[src/rtl/hazard_pkg.sv]
// hazard_pkg: shared types, forward-select encodings and match helper for
// the pipeline hazard controller.
package hazard_pkg;

    localparam logic [1:0] FWD_RF = 2'b00;
    localparam logic [1:0] FWD_W  = 2'b01;
    localparam logic [1:0] FWD_M  = 2'b10;

    typedef enum logic {
        HZ_RUN   = 1'b0,
        HZ_STALL = 1'b1
    } hz_state_t;

    typedef struct packed {
        logic [4:0] rs1;
        logic [4:0] rs2;
        logic [4:0] rd;
        logic       regwrite;
        logic       load;
    } stage_shadow_t;

    // Bubble content loaded into a stage shadow when that stage is flushed.
    localparam stage_shadow_t SHADOW_NONE = '{
        rs1:      5'd0,
        rs2:      5'd0,
        rd:       5'd0,
        regwrite: 1'b0,
        load:     1'b0
    };

    // True when a writer of rd produces the value a reader of rs needs.
    // x0 is hard-wired to zero, so it never creates a dependency.
    function automatic logic rd_hit(input logic [4:0] rd,
                                    input logic       regwrite,
                                    input logic [4:0] rs);
        return (regwrite && (rd != 5'd0) && (rd == rs));
    endfunction

endpackage

[src/rtl/hazard_ctrl_fwd_sel.sv]
// fwd_sel: picks the ALU operand source for one execute-stage operand.
// The M-stage result is younger than the W-stage result, so it wins.
module fwd_sel
    import hazard_pkg::*;
(
    input  logic [4:0] i_rs_e,
    input  logic [4:0] i_rd_m,
    input  logic       i_regwrite_m,
    input  logic [4:0] i_rd_w,
    input  logic       i_regwrite_w,
    output logic [1:0] o_sel
);

    // Priority select: M result, then W result, then register file.
    always_comb begin
        o_sel = FWD_RF;
        if (rd_hit(i_rd_m, i_regwrite_m, i_rs_e)) begin
            o_sel = FWD_M;
        end else if (rd_hit(i_rd_w, i_regwrite_w, i_rs_e)) begin
            o_sel = FWD_W;
        end else begin
            o_sel = FWD_RF;
        end
    end

endmodule

[src/rtl/hazard_ctrl.sv]
// hazard_ctrl: stall / flush / forwarding control for the five-stage RV32I
// pipeline, driven from private shadow copies of the E, M and W stages.
// Optional build macro HAZARD_FORWARD_EN: enables operand forwarding, so only
// load-use dependencies stall. Without it every RAW dependency on an E or M
// writer stalls until the writer reaches W.
module hazard_ctrl
    import hazard_pkg::*;
#(
    parameter int STALL_CNT_W = 16
) (
    input  logic                   clk,
    input  logic                   rst_n,
    input  logic [4:0]             rs1D,
    input  logic [4:0]             rs2D,
    input  logic [4:0]             rdD,
    input  logic                   regwriteD,
    input  logic                   resultsrcD,
    input  logic                   pcsrcE,
    output logic                   stallF,
    output logic                   stallD,
    output logic                   flushD,
    output logic                   flushE,
    output logic [1:0]             forwardAE,
    output logic [1:0]             forwardBE,
    output logic [STALL_CNT_W-1:0] stall_cnt
);

    hz_state_t              r_state;
    hz_state_t              w_state_nxt;
    logic [4:0]             r_m_rd;
    logic                   r_m_regwrite;
    logic [STALL_CNT_W-1:0] r_stall_cnt;
    logic [4:0]             w_e_rd;
    logic                   w_e_regwrite;
    logic                   w_hazard;
    logic                   w_stall;
    logic                   w_flush_e;

`ifdef HAZARD_FORWARD_EN
    stage_shadow_t          r_e;
    logic [4:0]             r_w_rd;
    logic                   r_w_regwrite;

    // E shadow: take the decode fields, or a bubble when E is flushed.
    always_ff @(posedge clk) begin
        if (!rst_n) begin
            r_e <= SHADOW_NONE;
        end else if (w_flush_e) begin
            r_e <= SHADOW_NONE;
        end else begin
            r_e <= '{rs1: rs1D, rs2: rs2D, rd: rdD,
                     regwrite: regwriteD, load: resultsrcD};
        end
    end

    // W shadow: only forwarding needs to know what is being written back.
    always_ff @(posedge clk) begin
        if (!rst_n) begin
            r_w_rd       <= 5'd0;
            r_w_regwrite <= 1'b0;
        end else begin
            r_w_rd       <= r_m_rd;
            r_w_regwrite <= r_m_regwrite;
        end
    end

    assign w_e_rd       = r_e.rd;
    assign w_e_regwrite = r_e.regwrite;

    // A load's data is not available for forwarding until W, so a consumer
    // directly behind it must wait one cycle.
    assign w_hazard = r_e.load &&
                      (rd_hit(r_e.rd, r_e.regwrite, rs1D) ||
                       rd_hit(r_e.rd, r_e.regwrite, rs2D));

    fwd_sel u_fwd_a (
        .i_rs_e       (r_e.rs1),
        .i_rd_m       (r_m_rd),
        .i_regwrite_m (r_m_regwrite),
        .i_rd_w       (r_w_rd),
        .i_regwrite_w (r_w_regwrite),
        .o_sel        (forwardAE)
    );

    fwd_sel u_fwd_b (
        .i_rs_e       (r_e.rs2),
        .i_rd_m       (r_m_rd),
        .i_regwrite_m (r_m_regwrite),
        .i_rd_w       (r_w_rd),
        .i_regwrite_w (r_w_regwrite),
        .o_sel        (forwardBE)
    );
`else
    logic [4:0]             r_e_rd;
    logic                   r_e_regwrite;
    logic                   w_unused_load;

    // E shadow: only the writer identity matters when nothing is forwarded.
    always_ff @(posedge clk) begin
        if (!rst_n) begin
            r_e_rd       <= 5'd0;
            r_e_regwrite <= 1'b0;
        end else if (w_flush_e) begin
            r_e_rd       <= 5'd0;
            r_e_regwrite <= 1'b0;
        end else begin
            r_e_rd       <= rdD;
            r_e_regwrite <= regwriteD;
        end
    end

    assign w_e_rd       = r_e_rd;
    assign w_e_regwrite = r_e_regwrite;

    // Every dependency stalls alike, so whether the writer is a load is moot.
    assign w_unused_load = resultsrcD;

    // Any E or M writer feeding decode must reach W (falling-edge write)
    // before the reader may leave D.
    assign w_hazard = rd_hit(r_e_rd, r_e_regwrite, rs1D) ||
                      rd_hit(r_e_rd, r_e_regwrite, rs2D) ||
                      rd_hit(r_m_rd, r_m_regwrite, rs1D) ||
                      rd_hit(r_m_rd, r_m_regwrite, rs2D);

    assign forwardAE = FWD_RF;
    assign forwardBE = FWD_RF;
`endif

    // M shadow: always advances from E.
    always_ff @(posedge clk) begin
        if (!rst_n) begin
            r_m_rd       <= 5'd0;
            r_m_regwrite <= 1'b0;
        end else begin
            r_m_rd       <= w_e_rd;
            r_m_regwrite <= w_e_regwrite;
        end
    end

    // Next-state and stall decision; a taken branch always overrides a stall
    // because the stalled instruction is on the wrong path.
    always_comb begin
        w_state_nxt = HZ_RUN;
        w_stall     = 1'b0;
        case (r_state)
            HZ_RUN: begin
                if (w_hazard && !pcsrcE) begin
                    w_stall     = 1'b1;
                    w_state_nxt = HZ_STALL;
                end else begin
                    w_stall     = 1'b0;
                    w_state_nxt = HZ_RUN;
                end
            end
            HZ_STALL: begin
`ifdef HAZARD_FORWARD_EN
                w_stall     = 1'b0;
                w_state_nxt = HZ_RUN;
`else
                if (w_hazard && !pcsrcE) begin
                    w_stall     = 1'b1;
                    w_state_nxt = HZ_STALL;
                end else begin
                    w_stall     = 1'b0;
                    w_state_nxt = HZ_RUN;
                end
`endif
            end
            default: begin
                w_stall     = 1'b0;
                w_state_nxt = HZ_RUN;
            end
        endcase
    end

    // State register: remembers that the previous cycle was a stall.
    always_ff @(posedge clk) begin
        if (!rst_n) begin
            r_state <= HZ_RUN;
        end else begin
            r_state <= w_state_nxt;
        end
    end

    // Saturating count of cycles in which decode was held.
    always_ff @(posedge clk) begin
        if (!rst_n) begin
            r_stall_cnt <= {STALL_CNT_W{1'b0}};
        end else if (w_stall && (r_stall_cnt != {STALL_CNT_W{1'b1}})) begin
            r_stall_cnt <= r_stall_cnt + {{(STALL_CNT_W-1){1'b0}}, 1'b1};
        end else begin
            r_stall_cnt <= r_stall_cnt;
        end
    end

    assign w_flush_e = w_stall || pcsrcE;

    assign stallF    = w_stall;
    assign stallD    = w_stall;
    assign flushD    = pcsrcE;
    assign flushE    = w_flush_e;
    assign stall_cnt = r_stall_cnt;

endmodule

[config.mk]
export PLATFORM = asap7
export DESIGN_NAME = hazard_ctrl
export DESIGN_NICKNAME = d
export VERILOG_FILES = /design/src/rtl/hazard_pkg.sv /design/src/rtl/hazard_ctrl_fwd_sel.sv /design/src/rtl/hazard_ctrl.sv
export SDC_FILE = /design/constraint.sdc
export NUM_CORES = 1
export LEC_CHECK = 0
export BUFFER_PORTS_ARGS = -buffer_cell BUFx2_ASAP7_75t_R
export CAP_MARGIN = 15
export CORE_MARGIN = 1.2
export CORE_UTILIZATION = 55
export CORNER = TC
export CTS_CLUSTER_SIZE = 40
export DETAILED_ROUTE_END_ITERATION = 16
export GPL_TIMING_DRIVEN = 0
export MAX_ROUTING_LAYER = M5
export PLACE_DENSITY_LB_ADDON = 0.2
export SYNTH_ARGS = -nofsm -noshare
export SYNTH_HDL_FRONTEND = slang
export SYNTH_SLANG_ARGS = --single-unit
[constraint.sdc]
# times in ps, capacitances in fF
create_clock -name clk -period 1020 [get_ports clk]
set_clock_uncertainty 20 [all_clocks]
set_input_delay 204 -clock clk [delete_from_list [all_inputs] [get_ports clk]]
set_output_delay 204 -clock clk [all_outputs]
set_load 2 [all_outputs]
* Yosys cells after proc, flatten, opt, wreduce, memory -nomap -nowiden
Index checks and enable logic that the tools add are counted.
Word-level totals: register bits 28, latch bits 0, memory bits (writable) 0, ROM bits 0, input bits 20, output and inout port bits 24, logic and storage cells 29, memories kept 0
Cells by class: add/sub/neg operators 1, multipliers 0, divide/modulo/power cells 0, order comparisons 0, equality and inequality tests 5, shifts and indexed selects 0, multiplexer cells 1, bitwise operators 1, reduce and logical (&&, ||, !) cells 16
Operators with widths (count):
- equality test 5 bit | 4
- adder 16 x 1 -> 16 bit (second input constant) | 1
- inequality test 16 bit (second input constant) | 1
- nonzero test 5 bit | 2
- logical AND 1 bit | 8
- logical OR 1 bit | 4
- OR reduction 2 bit | 1
- zero test 1 bit | 1
- two-way mux 1 bit | 1
- inverter 1 bit | 1

* Depth between registers and ports, before layout
Gate-level depths: netlist of run 1.
depth after elaboration 10, mapped depth 7, depth with buffers taken out 6

* Worst setup path before layout of run 1
Ideal clock, no wire load.
path type input -> output, start point input port rs1D[1], end point output port stallF, arrival time 420.8 ps, data required time 796.0 ps, slack 375.2 ps, stages 7, buffers on the path 2, cells stage by stage XNOR2x2 > OR5x1 > AO221x1 > AND2x4 > BUFx3 > NOR2x1 > BUFx2
On the way: cells in the longest elaborated chain, start to end 7, elaborated cells on any way between the ends 9, classes of those cells 2 x eq/ne; 1 x mux; 6 x reduce/logical
RTL lines:
- from (decl) | RTL line hazard_ctrl.sv:13 | input logic [4:0] rs1D,
- equality test 5 bit | RTL line hazard_pkg.sv:36 | return (regwrite && (rd != 5'd0) && (rd == rs));
- logical AND 1 bit | RTL line hazard_pkg.sv:36
- logical OR 1 bit | RTL line hazard_ctrl.sv:120 | assign w_hazard = rd_hit(r_e_rd, r_e_regwrite, rs1D) ||
- logical OR 1 bit * | RTL line hazard_ctrl.sv:121 | rd_hit(r_e_rd, r_e_regwrite, rs2D) ||
- logical OR 1 bit * | RTL line hazard_ctrl.sv:122 | rd_hit(r_m_rd, r_m_regwrite, rs1D) ||
- logical AND 1 bit * | RTL line hazard_ctrl.sv:147, hazard_ctrl.sv:160
- two-way mux 1 bit * | RTL line hazard_ctrl.sv:147, hazard_ctrl.sv:160
- to (decl) | RTL line hazard_ctrl.sv:19 | output logic stallF,
Every way passes the cells marked *; elsewhere a longest branch is shown, timed or not.

* Worst setup path in the final report of run 1
Ends and elaborated chain as after synthesis.

==> flow_summary.ini, run 1 <==
[place]
dp_slack_ps = 337
port_buffers = 36
hpwlAfterDp_um = 355
gp_congestion = 0.553
place_area_um2 = 27.0
placedCellCount = 255

[finish]
drive_above_1_share_pct = 45.3
nNetsFinal = 234
instances_no_fill = 258
fillers = 212
area_growth_pct = 18.8
diodes = 0
utilization_pct = 68.9
regArea_um2 = 8.16
multi_input_area_um2 = 12.9
fin_area_um2 = 27.3

[floorplan]
core_um2 = 39.6
ios = 44
die_x_um = 8.86
rows = 23
start_util_pct = 58.0
die_area_um2 = 78.5
die_y_um = 8.86

[route]
avgViaCountPerCell = 6.34
wirelength_um = 434
drc = 0
wl_per_cell_um = 1.68
dr_total_vias = 1635
ant_nets = 0
first_iter_violations = 26
firstDrtPassIters = 3

[synthesis]
ys.flop_type = DFFHQNx1
synth_warnings = 1
synth_cell_types = 29
yosysMostFrequentCell = DFFHQNx1
seq_area_frac_synth_pct = 35.6
synth_top_area_cell = DFFHQNx1
synth_common_cells = DFFHQNx1, INVx1, XNOR2x2, NOR2x1, AND2x2
ys_seq_elements = 28
async_flop_share_pct = 0
yosys.area.top_type_share_pct = 35.6
syn_inst = 170
synth_area_leaders = DFFHQNx1, XNOR2x2, NOR2x1, AO31x2, OR5x1
mappedNetlistArea_um2 = 22.9
synth.avg_cell_area_um2 = 0.135

[critical_path]
worstPathCellList = BUFx2, XNOR2x2, OR5x1, AO221x1, AND2x4, BUFx3, NOR2x1, BUFx2, BUFx2
critPathTopFamily = simple AND/OR/NAND/NOR gates
slowest_delay_ps = 45
crit_top_cell = BUFx2
critPathCaptureType = primary output
cp_max_fo = 10
critPathBufInv = 4
path_class = input port to primary output
arrival_ps = 460
startpoint_type = input port
crit_slowest_cell = OR5x1
cp.required_ps = 796

[cts]
cts_buffers = 3
path_clk_slew_ps = 42
clock_latency_ps = 52
cts_sinks = 28
htreeDepth = 1
postCtsSetupBuffers = 0
ctsHoldBuffers = 0
cts.path.max_buffers = 2
cts-root-buf = BUFx2
cts_tree = built
cts.repair.resized = 0

[power]
combPwrFrac_pct = 13.9
switchingPower_mw = 0.0127
p_int_mw = 0.0401
pwr-share-clk_pct = 23.2
ir_worst_vdd_mv = 0.725
p_seq_share_pct = 62.9
switching_share_pct = 24.0
p_leak_nw = 23.6
power_mw = 0.0528
cellPowerDensity_nw_per_um2 = 1940

[sta]
setup_viol = 0
hold_viol = 0
whs_ps = 33.3
finalCritPeriodShare_pct = 67.1
drv_slew = 0
min_period_ps = 684
worstMarginPinSlew_ps = 101
rsz0062_at_grt = false
finalWorstSetupSlack_ps = 336
slew_headroom_pct = 68.5
fin_tns_setup_ps = 0
fmax_mhz = 1460

[global_routing]
grt_pass1_vias = 1637
grt-ovfl-total = 0
gr-usage-all-layers_pct = 8.96
grt_pass1_wl_um = 708
grt_max_degree = 15

[hold_path]
worst_hold_path_type = flop to flop

[job]
drv_cap = 0

[run_status]
status = complete, no violations
## placed cells by master, fill, tap and decap left out, types with 5 or more instances in the layout
cell       n
XNOR2x2   20
AO21x1     5
AND4x1     5
OA211x2    5
AND2x2    10
NOR2x1    11
DFFHQNx1  28
OR5x1      8
INVx1     21
OR3x1      5
BUFx2     48
AND3x1     6
OR4x1      6
## per-layer routing
metal / wire length [um] / track usage (%) / vias to the layer above / share of wire [%]
M7: 0 / - / - / 0
M6: 0 / - / 0 / 0
M5: 25 / 2.79 / 0 / 5.8
M4: 31 / 1.63 / 29 / 7.1
M3: 199 / 13.6 / 97 / 46
M2: 177 / 15.4 / 851 / 41
M1: - / - / 658 / -
## worst reg2reg max path: stages (launching register included)
cell      delay [ps]
DFFHQNx1          79
XNOR2x2           44
OR5x1             41
AO221x1           38
AOI21x1           32
BUFx6f            33
AO31x2            24
AND3x2            27
## registers in the layout, summed over array words and instances, names as in the netlist
name / count
r_m_rd: 5
r_e_rd: 5
stall_cnt: 16
r_m_regwrite: 1
r_e_regwrite: 1
## path summary, 6_finish.rpt
path                            cells after the start                    endpoint                    start  slack [ps]
worst min register to register                      1     r_m_regwrite$_SDFF_PN0_  r_e_regwrite$_SDFF_PP0_          33
worst max-delay path                                9                      stallF                  rs1D[1]         336
worst max register to register                      7  stall_cnt[11]$_SDFFE_PN0P_     r_e_rd[2]$_SDFF_PP0_         673
worst min-delay path                                1     r_m_regwrite$_SDFF_PN0_  r_e_regwrite$_SDFF_PP0_          33
## logic make-up after synthesis
logic type / after synthesis / synth area share, %
simple gates: 64 / 27.3
buf+inv: 32 / 7.88
flops: 28 / 35.6
compound gates: 24 / 14.4
xor+xnor: 21 / 14.7
other cells: 1 / 0.191
## cell type report
type                    count  share of cell area [%]
plain buffers              11                    3.26
clock buffers               3                   0.802
multi-input cells         109                    47.4
tie cells                   4                   0.642
well taps                  46                    4.92
repair buffers             36                    9.63
inverters                  21                    3.37
flip-flops and latches     28                    29.9
## power groups by stage
stage          Clock (mW)  Combinational [mW]  Sequential (mW)
2_1_floorplan           0             0.00535           0.0347
3_3_place_gp            0             0.00721           0.0347
3_5_place_dp            0             0.00734           0.0348
4_1_cts            0.0124             0.00735           0.0332
5_1_grt            0.0131             0.00768           0.0333
6_report           0.0122             0.00736           0.0332
Power figures use the tool's default switching activity.
==> run 2: changes to the inputs <==
ABC_AREA = 1   (was default)
clock period = 690 ps   (was 1020 ps; I/O delays follow)
==> run 2 against run 1 <==
Wire length is 6.0% higher. Synthesized area is 32% higher. Combinational power is 110% higher. Largest cell class unchanged. Largest power group unchanged.
==> flow_summary.ini, run 2 <==
[synthesis]
yosys.area.top_type_share_pct = 27.1
synthAdderAreaFrac_pct = 0
synth.avg_cell_area_um2 = 0.134
synth-compound-area-share_pct = 17.2
mappedNetlistArea_um2 = 30.2
yosysMostFrequentCell = DFFHQNx1
syn_inst = 225
synth_cell_types = 25
ys_seq_elements = 28
synth_common_cells = DFFHQNx1, XOR2x2, NOR2x1, INVx1, AOI21x1
synthSimpleGateAreaFrac_pct = 28.9
synth-xor-area-share_pct = 17.5
seq_area_frac_synth_pct = 27.1
synth_area_leaders = DFFHQNx1, XOR2x2, NAND3x1, AOI21x1, OAI21x1
synth_comb_area_leader = simple AND/OR/NAND/NOR gates
async_flop_share_pct = 0
ys.flop_type = DFFHQNx1
synth_top_area_cell = DFFHQNx1
synth_warnings = 1

[finish]
nNetsFinal = 291
diodes = 0
final_common_cell = BUFx2
largest_register_ffs = 16
area_growth_pct = 15.7
drive_above_1_share_pct = 41.1
final_cell_mix = BUFx2, DFFHQNx1, XOR2x2
fillers = 316

[cts]
cts_buffers = 3
htreeDepth = 1
cts_tree = built
cts_sinks = 28
cts.repair.resized = 0
clock_latency_ps = 53
ctsHoldBuffers = 0
cts-root-buf = BUFx2
path_clk_slew_ps = 47
postCtsSetupBuffers = 0
cts.path.max_buffers = 2

[sta]
drv_slew = 0
fmax_mhz = 1850
finalCritPeriodShare_pct = 78.3
fin_tns_setup_ps = 0
setup_viol = 0
min_period_ps = 541
rsz0062_at_grt = false
hold_viol = 0
finalWorstSetupSlack_ps = 149
slew_headroom_pct = 79.5
worstMarginPinSlew_ps = 65.8

[route]
avgViaCountPerCell = 5.62
wirelength_um = 460
first_iter_violations = 21
ant_nets = 0
firstDrtPassIters = 3
drc = 0
dr_total_vias = 1811
wl_per_cell_um = 1.43

[global_routing]
grt-ovfl-total = 0
grt_pass1_vias = 1802
grt_max_degree = 16
gr-usage-all-layers_pct = 8.05
grt_pass1_wl_um = 781

[critical_path]
cp.required_ps = 532
r2r_cells = 9
crit_start = rs2D[0]
reg2reg_from = stall_cnt[0]$_SDFFE_PN0P_
cp-endpoint = stallF
cp_max_fo = 11
slowest_delay_ps = 37
path_depth = 11
critPathTopFamily = buffers and inverters
critPathCaptureType = primary output
arrival_ps = 383
r2r-end = stall_cnt[10]$_SDFFE_PN0P_
crit_top_cell = BUFx2
startpoint_type = input port
path_class = input port to primary output
r2r_setup_slack_ps = 350
worstPathCellList = BUFx2, XNOR2x2, NOR2x1, INVx1, NOR2x1, OAI21x1, AOI21x1, BUFx4f, BUFx4f, BUFx2, BUFx2
critPathBufInv = 6
crit_slowest_cell = XNOR2x2

[power]
cellPowerDensity_nw_per_um2 = 2470
p_leak_nw = 30.8
ir_worst_vdd_mv = 0.935

[floorplan]
die_area_um2 = 96.2
ios = 44
core_um2 = 51.6
rows = 26
start_util_pct = 58.5
die_x_um = 9.81
die_y_um = 9.81

[run_status]
status = complete, no violations

[place]
hpwlAfterDp_um = 387
dp_slack_ps = 150
port_buffers = 38
gp_congestion = 0.571

[job]
drv_cap = 0

[hold_path]
worst_hold_path_type = flop to flop
## run 2: changes by cell type in the layout (fill, tap and decap cells not counted), sizes merged, moves of 7 or more
cell,previous run,this run
XOR2,0,25
OR5,8,0
XNOR2,21,8
NOR2,11,26
NAND2,3,15
NAND3,1,21
INV,21,28
AOI21,2,22
OAI21,4,20
## run 2: kinds of logic (layout without fill, tap and decap cells)
| family | count (synthesis) | after routing |
|---|---|---|
| XOR/XNOR | 33 | 33 |
| flip-flops | 28 | 28 |
| AO/OA/AOI/OAI | 45 | 45 |
| AND/OR/NAND/NOR | 76 | 76 |
| other | 1 | 4 |
| buffers and inverters | 42 | 84 |
## run 2: where the power goes
group / leakage [nW] / internal (mW) / total (mW) / switching [mW]
logic: 24.3 / 0.00805 / 0.0155 / 0.00747
registers: 6.17 / 0.0482 / 0.0492 / 0.000945
clock network: 0.341 / 0.00717 / 0.0216 / 0.0144
total: 30.8 / 0.0635 / 0.0863 / 0.0229
## run 2: layout make-up
class,instances,area [um^2],share of cell area (%)
well taps,52,1.52,4.34
repair buffers,38,2.77,7.93
plain buffers,14,1.41,4.05
inverters,28,1.34,3.84
flip-flops and latches,28,8.16,23.4
tie cells,4,0.175,0.501
multi-input cells,154,19.2,55.0
clock buffers,4,0.335,0.960
## run 2: stage by stage
step           power (mW)  util (%)  area [um^2]  std cells  hold slack (ps)
6_report           0.0863      67.8         34.9        322             32.7
5_1_grt            0.0889      67.8         34.9        322             34.5
4_1_cts            0.0866      67.8         34.9        322             34.0
3_5_place_dp       0.0671      67.1         34.6        318             34.4
3_3_place_gp       0.0670      67.1         34.6        318             33.2
2_1_floorplan      0.0636         -         30.3        228             32.0
## run 2: worst reg2reg max path: stages (launching register included)
cell and delay [ps]:
DFFHQNx1 81, NOR2x2 26, NAND2x2 21, NOR2x2 22
AND3x4 34, AND2x4 24, NAND2x2 28, BUFx6f 35
NAND3x1 18, AOI21x1 13
## run 2: routing by layer
layer | share of wire [%] | routed length [um] | global-route usage, % | vias to the layer above
M5 | 3.9 | 18 | 2.16 | 0
M3 | 44 | 201 | 11.1 | 59
M4 | 5.9 | 27 | 1.42 | 23
M2 | 46 | 212 | 15.5 | 942
M6 | 0 | 0 | - | 0
M1 | - | - | - | 787
M7 | 0 | 0 | - | -
## run 2: worst min-delay path by stage
| stage | cells after the start | slack (ps) | startpoint | to |
|---|---|---|---|---|
| floorplan | 1 | 32 | stall_cnt[15]$_SDFFE_PN0P_ | stall_cnt[15]$_SDFFE_PN0P_ |
| global placement | 1 | 33 | stall_cnt[15]$_SDFFE_PN0P_ | stall_cnt[15]$_SDFFE_PN0P_ |
| detailed placement | 1 | 34 | stall_cnt[15]$_SDFFE_PN0P_ | stall_cnt[15]$_SDFFE_PN0P_ |
| CTS | 1 | 34 | r_e_regwrite$_SDFF_PP0_ | r_m_regwrite$_SDFF_PN0_ |
| global route | 1 | 35 | r_e_regwrite$_SDFF_PP0_ | r_m_regwrite$_SDFF_PN0_ |
| finish | 1 | 33 | r_e_regwrite$_SDFF_PP0_ | r_m_regwrite$_SDFF_PN0_ |
